**src/rtl/lfsr_pkg.sv**
```systemverilog
`default_nettype none
// ---- lfsr_pkg : LFSR mode constants, default 22-bit polynomial/seed and single-shift function ----
// ---- Rev 1.0 ----
package lfsr_pkg;

  localparam int MODE_FIB = 0;
  localparam int MODE_GAL = 1;

  localparam logic [21:0] DEF_TAPS = 22'h206080;
  localparam logic [21:0] DEF_SEED = 22'h3FFFFF;

  // One shift of a width-bit register held in the low bits of a 32-bit word.
  function automatic logic [31:0] lfsr_step(input logic [31:0] s,
                                            input logic [31:0] taps,
                                            input int          mode,
                                            input int          width);
    logic [32:0] wide;
    logic [31:0] mask;
    logic [31:0] r;
    wide = (33'd1 << width) - 33'd1;
    mask = wide[31:0];
    if (mode == MODE_GAL) begin
      r = (s << 1) ^ (s[width-1] ? ((taps << 1) | 32'd1) : 32'd0);
    end else begin
      r = (s << 1) | {31'd0, ^(s & taps & mask)};
    end
    return r & mask;
  endfunction

endpackage
`default_nettype wire

```
**src/rtl/lfsr_stepper.sv**
```systemverilog
`default_nettype none
// ---- lfsr_stepper : combinational STEPS-deep unroll of lfsr_step ----
// ---- Rev 1.0 ----
module lfsr_stepper
  import lfsr_pkg::*;
#(
  parameter int               WIDTH = 22,
  parameter logic [WIDTH-1:0] TAPS  = WIDTH'(DEF_TAPS),
  parameter int               STEPS = 1,
  parameter int               MODE  = MODE_FIB
) (
  input  logic [WIDTH-1:0] state_in,
  output logic [WIDTH-1:0] state_out
);

  logic [WIDTH-1:0] acc;

  always_comb begin
    acc = state_in;
    for (int i = 0; i < STEPS; i++) begin
      acc = WIDTH'(lfsr_step(32'(acc), 32'(TAPS), MODE, WIDTH));
    end
    state_out = acc;
  end

endmodule
`default_nettype wire

```
**src/rtl/lfsr_gen.sv**
```systemverilog
`default_nettype none
// ---- lfsr_gen : Fibonacci/Galois LFSR source with seed load, lock-up recovery and valid/ready output ----
// ---- Rev 1.0 ----
module lfsr_gen
  import lfsr_pkg::*;
#(
  parameter int               WIDTH = 22,
  parameter logic [WIDTH-1:0] TAPS  = WIDTH'(DEF_TAPS),
  parameter logic [WIDTH-1:0] SEED  = WIDTH'(DEF_SEED),
  parameter int               STEPS = 1,
  parameter int               MODE  = MODE_FIB
) (
  input  logic                    clk,
  input  logic                    reset,
  input  logic                    en,
  input  logic                    load,
  input  logic [WIDTH-1:0]        seed_in,
  input  logic                    y_ready,
  output logic                    y_valid,
  output logic signed [WIDTH-1:0] y,
  output logic                    lockup,
  output logic                    seed_match
);

  if ((WIDTH < 3) || (WIDTH > 32)) begin : g_bad_width
    $error("lfsr_gen: WIDTH must be in 3..32");
  end
  if (TAPS[WIDTH-1] != 1'b1) begin : g_bad_taps
    $error("lfsr_gen: TAPS[WIDTH-1] must be set");
  end
  if (SEED == '0) begin : g_bad_seed
    $error("lfsr_gen: SEED must be nonzero");
  end
  if ((STEPS < 1) || (STEPS > WIDTH)) begin : g_bad_steps
    $error("lfsr_gen: STEPS must be in 1..WIDTH");
  end
  if ((MODE != MODE_FIB) && (MODE != MODE_GAL)) begin : g_bad_mode
    $error("lfsr_gen: MODE must be 0 or 1");
  end

  logic [WIDTH-1:0] state;
  logic [WIDTH-1:0] next_state;
  logic [WIDTH-1:0] next_safe;
  logic             next_zero;
  logic             adv;

  lfsr_stepper #(
    .WIDTH (WIDTH),
    .TAPS  (TAPS),
    .STEPS (STEPS),
    .MODE  (MODE)
  ) u_stepper (
    .state_in  (state),
    .state_out (next_state)
  );

  // An advance only happens when the output slot is free or being emptied this cycle.
  assign adv       = en & ~load & (~y_valid | y_ready);
  assign next_zero = (next_state == '0);
  assign next_safe = next_zero ? SEED : next_state;

  always_ff @(posedge clk) begin
    if (!reset) begin
      state      <= SEED;
      y          <= '0;
      y_valid    <= 1'b0;
      lockup     <= 1'b0;
      seed_match <= 1'b0;
    end else begin
      lockup     <= 1'b0;
      seed_match <= 1'b0;
      if (load) begin
        if (seed_in == '0) begin
          state  <= SEED;
          lockup <= 1'b1;
        end else begin
          state <= seed_in;
        end
        y_valid <= 1'b0;
      end else if (adv) begin
        state      <= next_safe;
        y          <= next_safe;
        y_valid    <= 1'b1;
        lockup     <= next_zero;
        seed_match <= (next_safe == SEED);
      end else if (y_ready) begin
        y_valid <= 1'b0;
      end
    end
  end

endmodule
`default_nettype wire
```
**config.mk**
```make
export PLATFORM = asap7
export DESIGN_NAME = lfsr_gen
export DESIGN_NICKNAME = d
export VERILOG_FILES = /design/src/rtl/lfsr_pkg.sv /design/src/rtl/lfsr_stepper.sv /design/src/rtl/lfsr_gen.sv
export SDC_FILE = /design/constraint.sdc
export NUM_CORES = 1
export LEC_CHECK = 0
export ABC_AREA = 1
export BUFFER_PORTS_ARGS = -buffer_cell BUFx2_ASAP7_75t_R
export CORE_MARGIN = 3
export CORE_UTILIZATION = 40
export CORNER = BC
export CTS_CLUSTER_DIAMETER = 10
export CTS_CLUSTER_SIZE = 16
export DETAILED_ROUTE_END_ITERATION = 8
export PLACE_DENSITY = 0.7
export SYNTH_ARGS = -nofsm -noshare
export SYNTH_HDL_FRONTEND = slang
export SYNTH_SLANG_ARGS = --single-unit
```
**constraint.sdc**
```tcl
# times in ps, capacitances in fF
create_clock -name clk -period 170 [get_ports clk]
set_clock_uncertainty 15 [all_clocks]
set_input_delay 17 -clock clk [delete_from_list [all_inputs] [get_ports clk]]
set_output_delay 17 -clock clk [all_outputs]
set_load 2 [all_outputs]
```
==> impl_results.md, run 1 <==
* Worst Hold Class: in -> reg
* Die W at 15.8 um
* CP startpoint: state[7]
* Antenna-violating nets left at 0
* Synthesized area at 38.2 um^2
* Hold_ws at 2.33 ps
* H-tree depth at 2
* Max rail drop VDD at 5320 uV
* DRC at 0
* Post-Synthesis Cells at 324
* Least-Margin Pin Slew at 57.6 ps
* Distinct cells, synth at 22
* Hold wc startpoint: reset
* Synth top area cells: DFFHQNx1 (36%), NOR2x1 (14%), OA21x2 (12%)
* Hpwl dp at 747 um
* Max-cap violations at 0
* Nets at 464
* Sw Pwr at 297 uW
* Yosys warns at 1
* Leak Pwr at 31.2 nW
* Synth area leader: DFFHQNx1
* Adder-Cell Fraction of Synth Area at 0
* CP most frequent cell: NAND2x1
* Compound-Gate Fraction of Synth Area at 0.218
* Slew Limit Fails at 0
* Tmin final at 196 ps
* Vias at 3053
* Crit path capture type: register
* Clk network pwr share at 0.239
* WS Path Type: reg -> reg
* Core Area at 91.9 um^2
* Comb power frac at 0.285
* Final WL at 978 um
* Yosys reg bits at 47
* Num ports at 52
* Worst skew pair latency at 42 ps
* P per Cell Area at 19900 nW/um^2
* Fin. Hold Viols at 0
* I/O Buffers at 51
* Pre-CTS WS at -28.3 ps
* Final setup margin at -25.6 ps
* Internal power at 702 uW
* Vias per inst at 6.01
* Post-Syn Area per Cell at 0.118 um^2
* Layout area overhead at 31.3%
* Pre-antenna DRT Iters at 4
* Largest net degree at the start of global routing at 26
* Unrepaired setup endpoints after global routing: true
* Req. time, crit path at 196 ps
* Xor-xnor portion of the synthesized cell area at 0.0130
* Largest family of logic cells by synthesized area: simple AND/OR/NAND/NOR gates
* CP peak stage delay at 50 ps
* Total CTS buffers at 5
* Clock tree root driver cell: BUFx2
* WL/cell at 1.93 um
* N_diodes at 0
* Clock-pin slew on the worst setup and hold paths at 33 ps
* Starting density of the core at 0.416
* Num rows at 35
* Failing checks: negative setup slack
* CTS Sinks at 47
* Ratio of cells with drive above 1 in the final layout at 0.438
* First-pass GRT wire length at 1.52 mm
* Power Total at 999 uW
* Seq/Total Area, Yosys at 0.359
* Routability congestion estimate at 0.560
* Vias in the first global route at 2981
* Max Buffers Root-to-Sink at 2
* Global Route Usage Sum at 0.0475
* Crit share post-route at 1.15
* Total global routing overflow at 0
* CTS tree: built
* Worst slew margin at 0.820
* Part of the power in registers at 0.476
* Crit path cell chain: NAND2x1, NOR2x1, NAND3x2, BUFx3, OAI21x1, NAND2x1, INVx1, OR4x1
* Post-Route Setup TNS at -716 ps
* Die ar. at 249 um^2
* Fillers at 481
* Status: complete, but fails checks
* Fmax achieved at 5.11 GHz
* Post-synth top area share at 0.359
* Simple-Gate Fraction of Synth Area at 0.310
* Slowest cell on crit path: DFFHQNx1
* Sw Ratio at 0.297
* Final setup violation count at 46
* Max FO, Critical Path at 4
* Die height at 15.8 um
* Initial DRC count at 124
* Worst R2R Start: state[7]
* Mapped Nets at 351
* Arr. time, crit path at 222 ps
* Startpoint Class: register
==> cell families after synthesis <==
logic type	Yosys count
flip-flops	47
XOR/XNOR	3
AO/OA/AOI/OAI	80
buffers and inverters	70
AND/OR/NAND/NOR	124
==> final timing paths <==
check / endpoint / slack [ps] / depth (start not counted)
setup / recovery: state[19] / -26 / 8
hold / removal: y[20] / 2 / 3
setup reg to reg: state[19] / -26 / 8
hold reg to reg: y[18] / 39 / 2
==> power groups by stage <==
stage | Sequential [mW] | Combinational, mW | Clock (mW)
CTS | 0.476 | 0.284 | 0.239
finish | 0.476 | 0.285 | 0.239
floorplan | 0.496 | 0.177 | 0
global placement | 0.491 | 0.270 | 0
global route | 0.478 | 0.299 | 0.250
detailed placement | 0.491 | 0.271 | 0
==> placed cells by master, fill, tap and decap left out, types with 4 or more instances in the layout <==
master	count
BUFx2	81
AOI22x1	10
OR4x1	27
NAND2x1	21
BUFx3	35
OA21x2	45
AO21x1	22
AND2x2	4
NOR2x2	5
NOR2x1	60
INVx1	51
BUFx6f	11
DFFHQNx1	47
==> final cells by class <==
class	count	area, um^2	area share
clock buffers	7	0.714	0.0143
well taps	70	2.04	0.0407
flip-flops and latches	47	13.7	0.273
clock inverters	1	0.0729	0.00145
multi-input cells	210	21.2	0.422
inverters	51	2.23	0.0445
repair buffers	122	10.2	0.204
==> per-stage QoR <==
stage | cells | cell area [um^2] | util
2_1_floorplan | 324 | 38.3 | -
3_3_place_gp | 468 | 46.6 | 0.507
3_5_place_dp | 468 | 46.6 | 0.507
4_1_cts | 506 | 49.9 | 0.543
5_1_grt | 508 | 50.1 | 0.546
6_report | 508 | 50.1 | 0.546
==> synth_stat cells <==
library cell,count
NOR2x1,60
XOR2x1,1
AOI22x1,10
NAND2x1,22
OA211x2,1
NOR2x2,2
OAI21x1,2
AO21x1,22
NOR3x1,3
BUFx2,14
OA21x2,45
OR4x1,27
BUFx3,3
BUFx6f,2
AND2x2,4
NAND2x2,1
DFFHQNx1,47
INVx1,51
XOR2x2,2
OR2x2,2
NAND3x2,1
AND3x1,2
==> critical path: cells and delay by family, from the launching register on <==
family	cells	cell delay, ps
buffers and inverters	2	31
AND/OR/NAND/NOR	5	91
flip-flops	1	50
AO/OA/AOI/OAI	1	7
==> routing by layer <==
metal | vias up | global-route usage | routed length, um
M7 | - | 0 | 0
M6 | 0 | 0 | 0
M5 | 0 | 0.0258 | 80
M4 | 42 | 0.0188 | 120
M3 | 188 | 0.0876 | 424
M2 | 1545 | 0.101 | 352
M1 | 1278 | - | -
==> flip-flops by register name, summed over array words and instances (netlist names) <==
register,cells
lockup,1
seed_match,1
state,22
y,22
y_valid,1
==> what timing repair did <==
action | 4_1_cts | 5_1_grt
setup endpoints to repair | 46 | 46
gates resized for setup | 3 | 2
cloned | 3 | 1
hold endpoints to repair | 22 | 0
setup buffers | 2 | 1
pin swaps | 29 | 9
hold buffers | 25 | 0
Note: power is estimated with default switching activity, not from simulation.
==> inputs of run 2 (changes only) <==
Settings changed: GPL_TIMING_DRIVEN set to 0.
==> run 2 against run 1 <==
- flip-flop and latch count unchanged
- die area unchanged
- design area decreased by 3.9%
- largest cell class unchanged
- wire length shrank 7.0%
- worst hold slack worse by 0.32 ps
- global-route usage shrank 0.35 points
- the run still ends with negative setup slack unresolved
==> impl_results.md, run 2 (synthesis results as in run 1) <==
* Status: complete, but fails checks
* Failing checks: negative setup slack
* Sw Pwr at 291 uW
* Max rail drop VDD at 4300 uV
* Max-cap violations at 0
* Pre-antenna DRT Iters at 3
* Antenna-violating nets left at 0
* Worst skew pair latency at 43 ps
* First-pass GRT wire length at 1.41 mm
* Initial DRC count at 46
* Layout area overhead at 26.2%
* Arr. time, crit path at 225 ps
* Pre-CTS WS at -37.3 ps
* Sw Ratio at 0.311
* N_diodes at 0
* Startpoint Class: register
* H-tree depth at 2
* Die ar. at 249 um^2
* CTS Sinks at 47
* Clock-pin slew on the worst setup and hold paths at 34 ps
* Area of placed instances at 44.0 um^2
* Vias in the first global route at 2885
* Total global routing overflow at 0
* Max Buffers Root-to-Sink at 2
* Crit share post-route at 1.16
* Most frequent cells in the layout: BUFx2 (96), NOR2x1 (60), INVx1 (50), OA21x2 (45), DFFHQNx1 (45)
* Final setup violation count at 46
* Cell Count Post-Placement at 444
* Top flop regs: state: 22 flops, y: 22 flops
* Clock tree root driver cell: BUFx2
* Final std cells w/o fill at 496
* CTS tree: built
* Part of the power in registers at 0.516
* Max FO, Critical Path at 10
* Total CTS buffers at 5
* Fin util at 0.525
* Clk network pwr share at 0.209
* Fmax achieved at 5.05 GHz
* Post-Route Setup TNS at -1062 ps
* Die W at 15.8 um
* Internal power at 643 uW
* Worst Hold Class: in -> reg
* Final WL at 910 um
* WL/cell at 1.83 um
* M3 routed WL at 389 um
* Hold_ws at 2.01 ps
* Fin. Hold Viols at 0
* Final setup margin at -27.9 ps
* Crit path capture type: register
* Least-Margin Pin Slew at 43.1 ps
* Routability congestion estimate at 0.544
* Starting density of the core at 0.416
* I/O Buffers at 50
* Num ports at 52
* M2 Wirelength at 351 um
* Vias per inst at 6.10
* Nets at 452
* Final Cell Area at 48.2 um^2
* Commonest non-fill, non-tap cell in the layout: BUFx2
* Die height at 15.8 um
* Ratio of cells with drive above 1 in the final layout at 0.430
* WS Path Type: reg -> reg
* M4 Wirelength at 91 um
* Num rows at 35
* Largest net degree at the start of global routing at 15
* Vias at 3026
* Slew Limit Fails at 0
* Core Area at 91.9 um^2
* Tmin final at 198 ps
* Leak Pwr at 29.3 nW
* Req. time, crit path at 197 ps
* Power Total at 934 uW
* Unrepaired setup endpoints after global routing: true
* Global Route Usage Sum at 0.0440
* Hpwl dp at 716 um
* P per Cell Area at 19400 nW/um^2
* DRC at 0
* Comb power frac at 0.275
* Worst slew margin at 0.865
==> run 2: cell type report <==
class                           count  area (um^2)
Timing Repair Buffer               94         7.09
Clock buffer                        6        0.437
Multi-Input combinational cell    207         20.7
Clock inverter                      2        0.146
Inverter                           51         2.25
Fill cell                         534         43.7
Buffer                             19         1.78
Tap cell                           70         2.04
Sequential cell                    47         13.7
==> run 2: power by group through the flow <==
stage | combinational, mW | clock (mW) | sequential [mW]
2_1_floorplan | 0.177 | 0 | 0.496
4_1_cts | 0.258 | 0.198 | 0.482
3_5_place_dp | 0.226 | 0 | 0.500
6_report | 0.257 | 0.195 | 0.482
3_3_place_gp | 0.224 | 0 | 0.500
5_1_grt | 0.270 | 0.209 | 0.484
==> run 2: final timing paths <==
| kind | startpoint | end | slack [ps] | cells after the start |
|---|---|---|---|---|
| worst max-delay path | state[7] | state[2] | -28 | 7 |
| worst min-delay path | reset | seed_match | 2 | 6 |
| worst max register to register | state[7] | state[2] | -28 | 7 |
| worst min register to register | y[13] | y[13] | 39 | 2 |
==> run 2: repair_timing <==
| action | CTS | global route |
|---|---|---|
| setup buffers | 16 | 0 |
| endpoints found under the setup margin | 46 | 46 |
| gates cloned | 0 | 0 |
| hold buffers | 28 | 0 |
| gates resized for setup | 4 | 2 |
| endpoints found under the hold margin | 26 | 0 |
| pin swaps | 6 | 4 |
==> run 2: metal layers <==
| layer | vias to the layer above | GRT usage |
|---|---|---|
| M1 | 1252 | - |
| M4 | 42 | 0.0155 |
| M5 | 2 | 0.0252 |
| M6 | 0 | 0 |
| M3 | 158 | 0.0802 |
| M7 | - | 0 |
| M2 | 1572 | 0.0948 |
==> run 2: critical path, stage by stage, from the launching register on <==
cell and delay [ps]:
DFFHQNx2 53, XOR2x1 27, NOR2x2 12, NAND2x2 11, NOR2x2 14, BUFx6f 17, OA21x2 20, OR4x1 23
==> inputs of run 3 (changes only) <==
Settings changed: CORE_MARGIN 3 to 1, CTS_BUF_LIST set to BUFx4_ASAP7_75t_R BUFx8_ASAP7_75t_R BUFx16f_ASAP7_75t_R.
==> run 3 against run 2 <==
- the flow still finishes with violations (negative setup slack)
- via count is 2.9% lower
- critical path type unchanged
- largest cell class unchanged
- global-route usage increased by 2.9 points
- sequential power barely moved
==> impl_results.md, run 3 (synthesis results as in run 1) <==
* Crit path capture type: register
* Total global routing overflow at 0
* Ratio of cells with drive above 1 in the final layout at 0.422
* Crit share post-route at 1.17
* Hpwl dp at 620 um
* Die W at 11.8 um
* Top flop regs: state: 22 flops, y: 22 flops
* Tmin final at 200 ps
* Leak Pwr at 29.1 nW
* Final WL at 814 um
* Die height at 11.8 um
* Max Buffers Root-to-Sink at 2
* Final std cells w/o fill at 492
* Clock-pin slew on the worst setup and hold paths at 21 ps
* Nets at 448
* I/O Buffers at 50
* Num ports at 52
* Layout area overhead at 25.6%
* Worst Hold Class: in -> reg
* Status: complete, but fails checks
* CTS Sinks at 47
* Num rows at 35
* Slew Limit Fails at 0
* First-pass GRT wire length at 1.30 mm
* Max-cap violations at 0
* Final setup violation count at 46
* Slowest cell on crit path: DFFHQNx2
* Failing checks: negative setup slack
* Area of placed instances at 44.0 um^2
* WL/cell at 1.65 um
* Fmax achieved at 5.01 GHz
* Worst skew pair latency at 43 ps
* Commonest non-fill, non-tap cell in the layout: BUFx2
* Post-Route Setup TNS at -1065 ps
* H-tree depth at 2
* CP peak stage delay at 53 ps
* Req. time, crit path at 197 ps
* Pre-CTS WS at -38.0 ps
* Starting density of the core at 0.416
* Initial DRC count at 60
* Unrepaired setup endpoints after global routing: true
* Vias in the first global route at 2855
* DRC at 0
* Most frequent cells in the layout: BUFx2 (91), NOR2x1 (60), INVx1 (50), DFFHQNx1 (46), OA21x2 (45)
* Vias per inst at 5.97
* Startpoint Class: register
* Crit path cell chain: NAND2x1, NOR2x1, NAND2x1, NOR2x1, BUFx3, AOI22x1, NOR2x1, NAND2x1, NOR3x1
* Least-Margin Pin Slew at 42.6 ps
* Buffer and inverter count on the worst path at 1
* Reg-to-reg slack, setup at -30 ps
* Routability congestion estimate at 0.553
* Total CTS buffers at 5
* WS Path Type: reg -> reg
* Delay-heaviest family, CP: simple AND/OR/NAND/NOR gates
* Clock tree root driver cell: BUFx4
* Final Cell Area at 48.0 um^2
* Max rail drop VDD at 5180 uV
* Max FO, Critical Path at 5
* Worst slew margin at 0.867
* Largest net degree at the start of global routing at 15
* Core Area at 91.9 um^2
* Arr. time, crit path at 226 ps
* Fin util at 0.522
* Global Route Usage Sum at 0.0734
* Pre-antenna DRT Iters at 3
* Vias at 2939
* Cell Count Post-Placement at 444
* CTS tree: built
* Antenna-violating nets left at 0
* Fin. Hold Viols at 0
* Die ar. at 138 um^2
* N_diodes at 0
* P per Cell Area at 20100 nW/um^2
* Final setup margin at -29.6 ps
-- run 3: cell types whose count changed in the layout (fill, tap and decap cells not counted) --
cell and change:
DFFHQNx1 +1, DFFHQNx2 -1, BUFx4 +6, BUFx2 -5, BUFx3 -5, BUFx4f +1
BUFx6f -1
-- run 3: area by class of cell --
type,count,area (um^2)
Timing Repair Buffer,90,6.74
Fill cell,524,43.9
Sequential cell,47,13.7
Clock inverter,2,0.146
Tap cell,70,2.04
Clock buffer,6,0.612
Buffer,19,1.74
Multi-Input combinational cell,207,20.7
Inverter,51,2.25
-- run 3: final timing paths --
path,startpoint,end,depth (start not counted)
max reg2reg,state[7],seed_match,9
min reg2reg,y[19],y[19],2
max,state[7],seed_match,9
min,seed_in[16],state[16],4
-- run 3: through the flow --
step	power [mW]	hold slack (ps)
2_1_floorplan	0.673	12.7
3_3_place_gp	0.722	25.3
3_5_place_dp	0.724	25.7
4_1_cts	0.967	1.63
5_1_grt	0.991	3.18
6_report	0.964	3.28
-- run 3: per-layer routing --
metal	global-route usage	vias up	wire length, um
M7	0	-	0
M6	0	0	0
M5	0.0248	0	37
M4	0.0193	34	63
M3	0.144	146	375
M2	0.169	1514	338
M1	-	1245	-
-- run 3: worst reg2reg max path: cells and delay by family, from the launching register on --
family / cells / stage delay [ps]
compound gates: 1 / 13
buf+inv: 1 / 22
flops: 1 / 53
simple gates: 7 / 95
-- run 3: where the power goes --
group	internal (mW)	total, mW	switching [mW]	leakage, nW
clock network	0.0912	0.232	0.141	0.554
registers	0.451	0.483	0.0322	7.14
logic	0.132	0.248	0.117	21.4
-- run 3: what timing repair did --
item,4_1_cts,5_1_grt
hold endpoints to repair,26,0
pin swaps,5,1
setup buffers,10,1
gates cloned,1,0
resized for setup,3,1
hold buffers,28,0
setup endpoints to repair,46,46
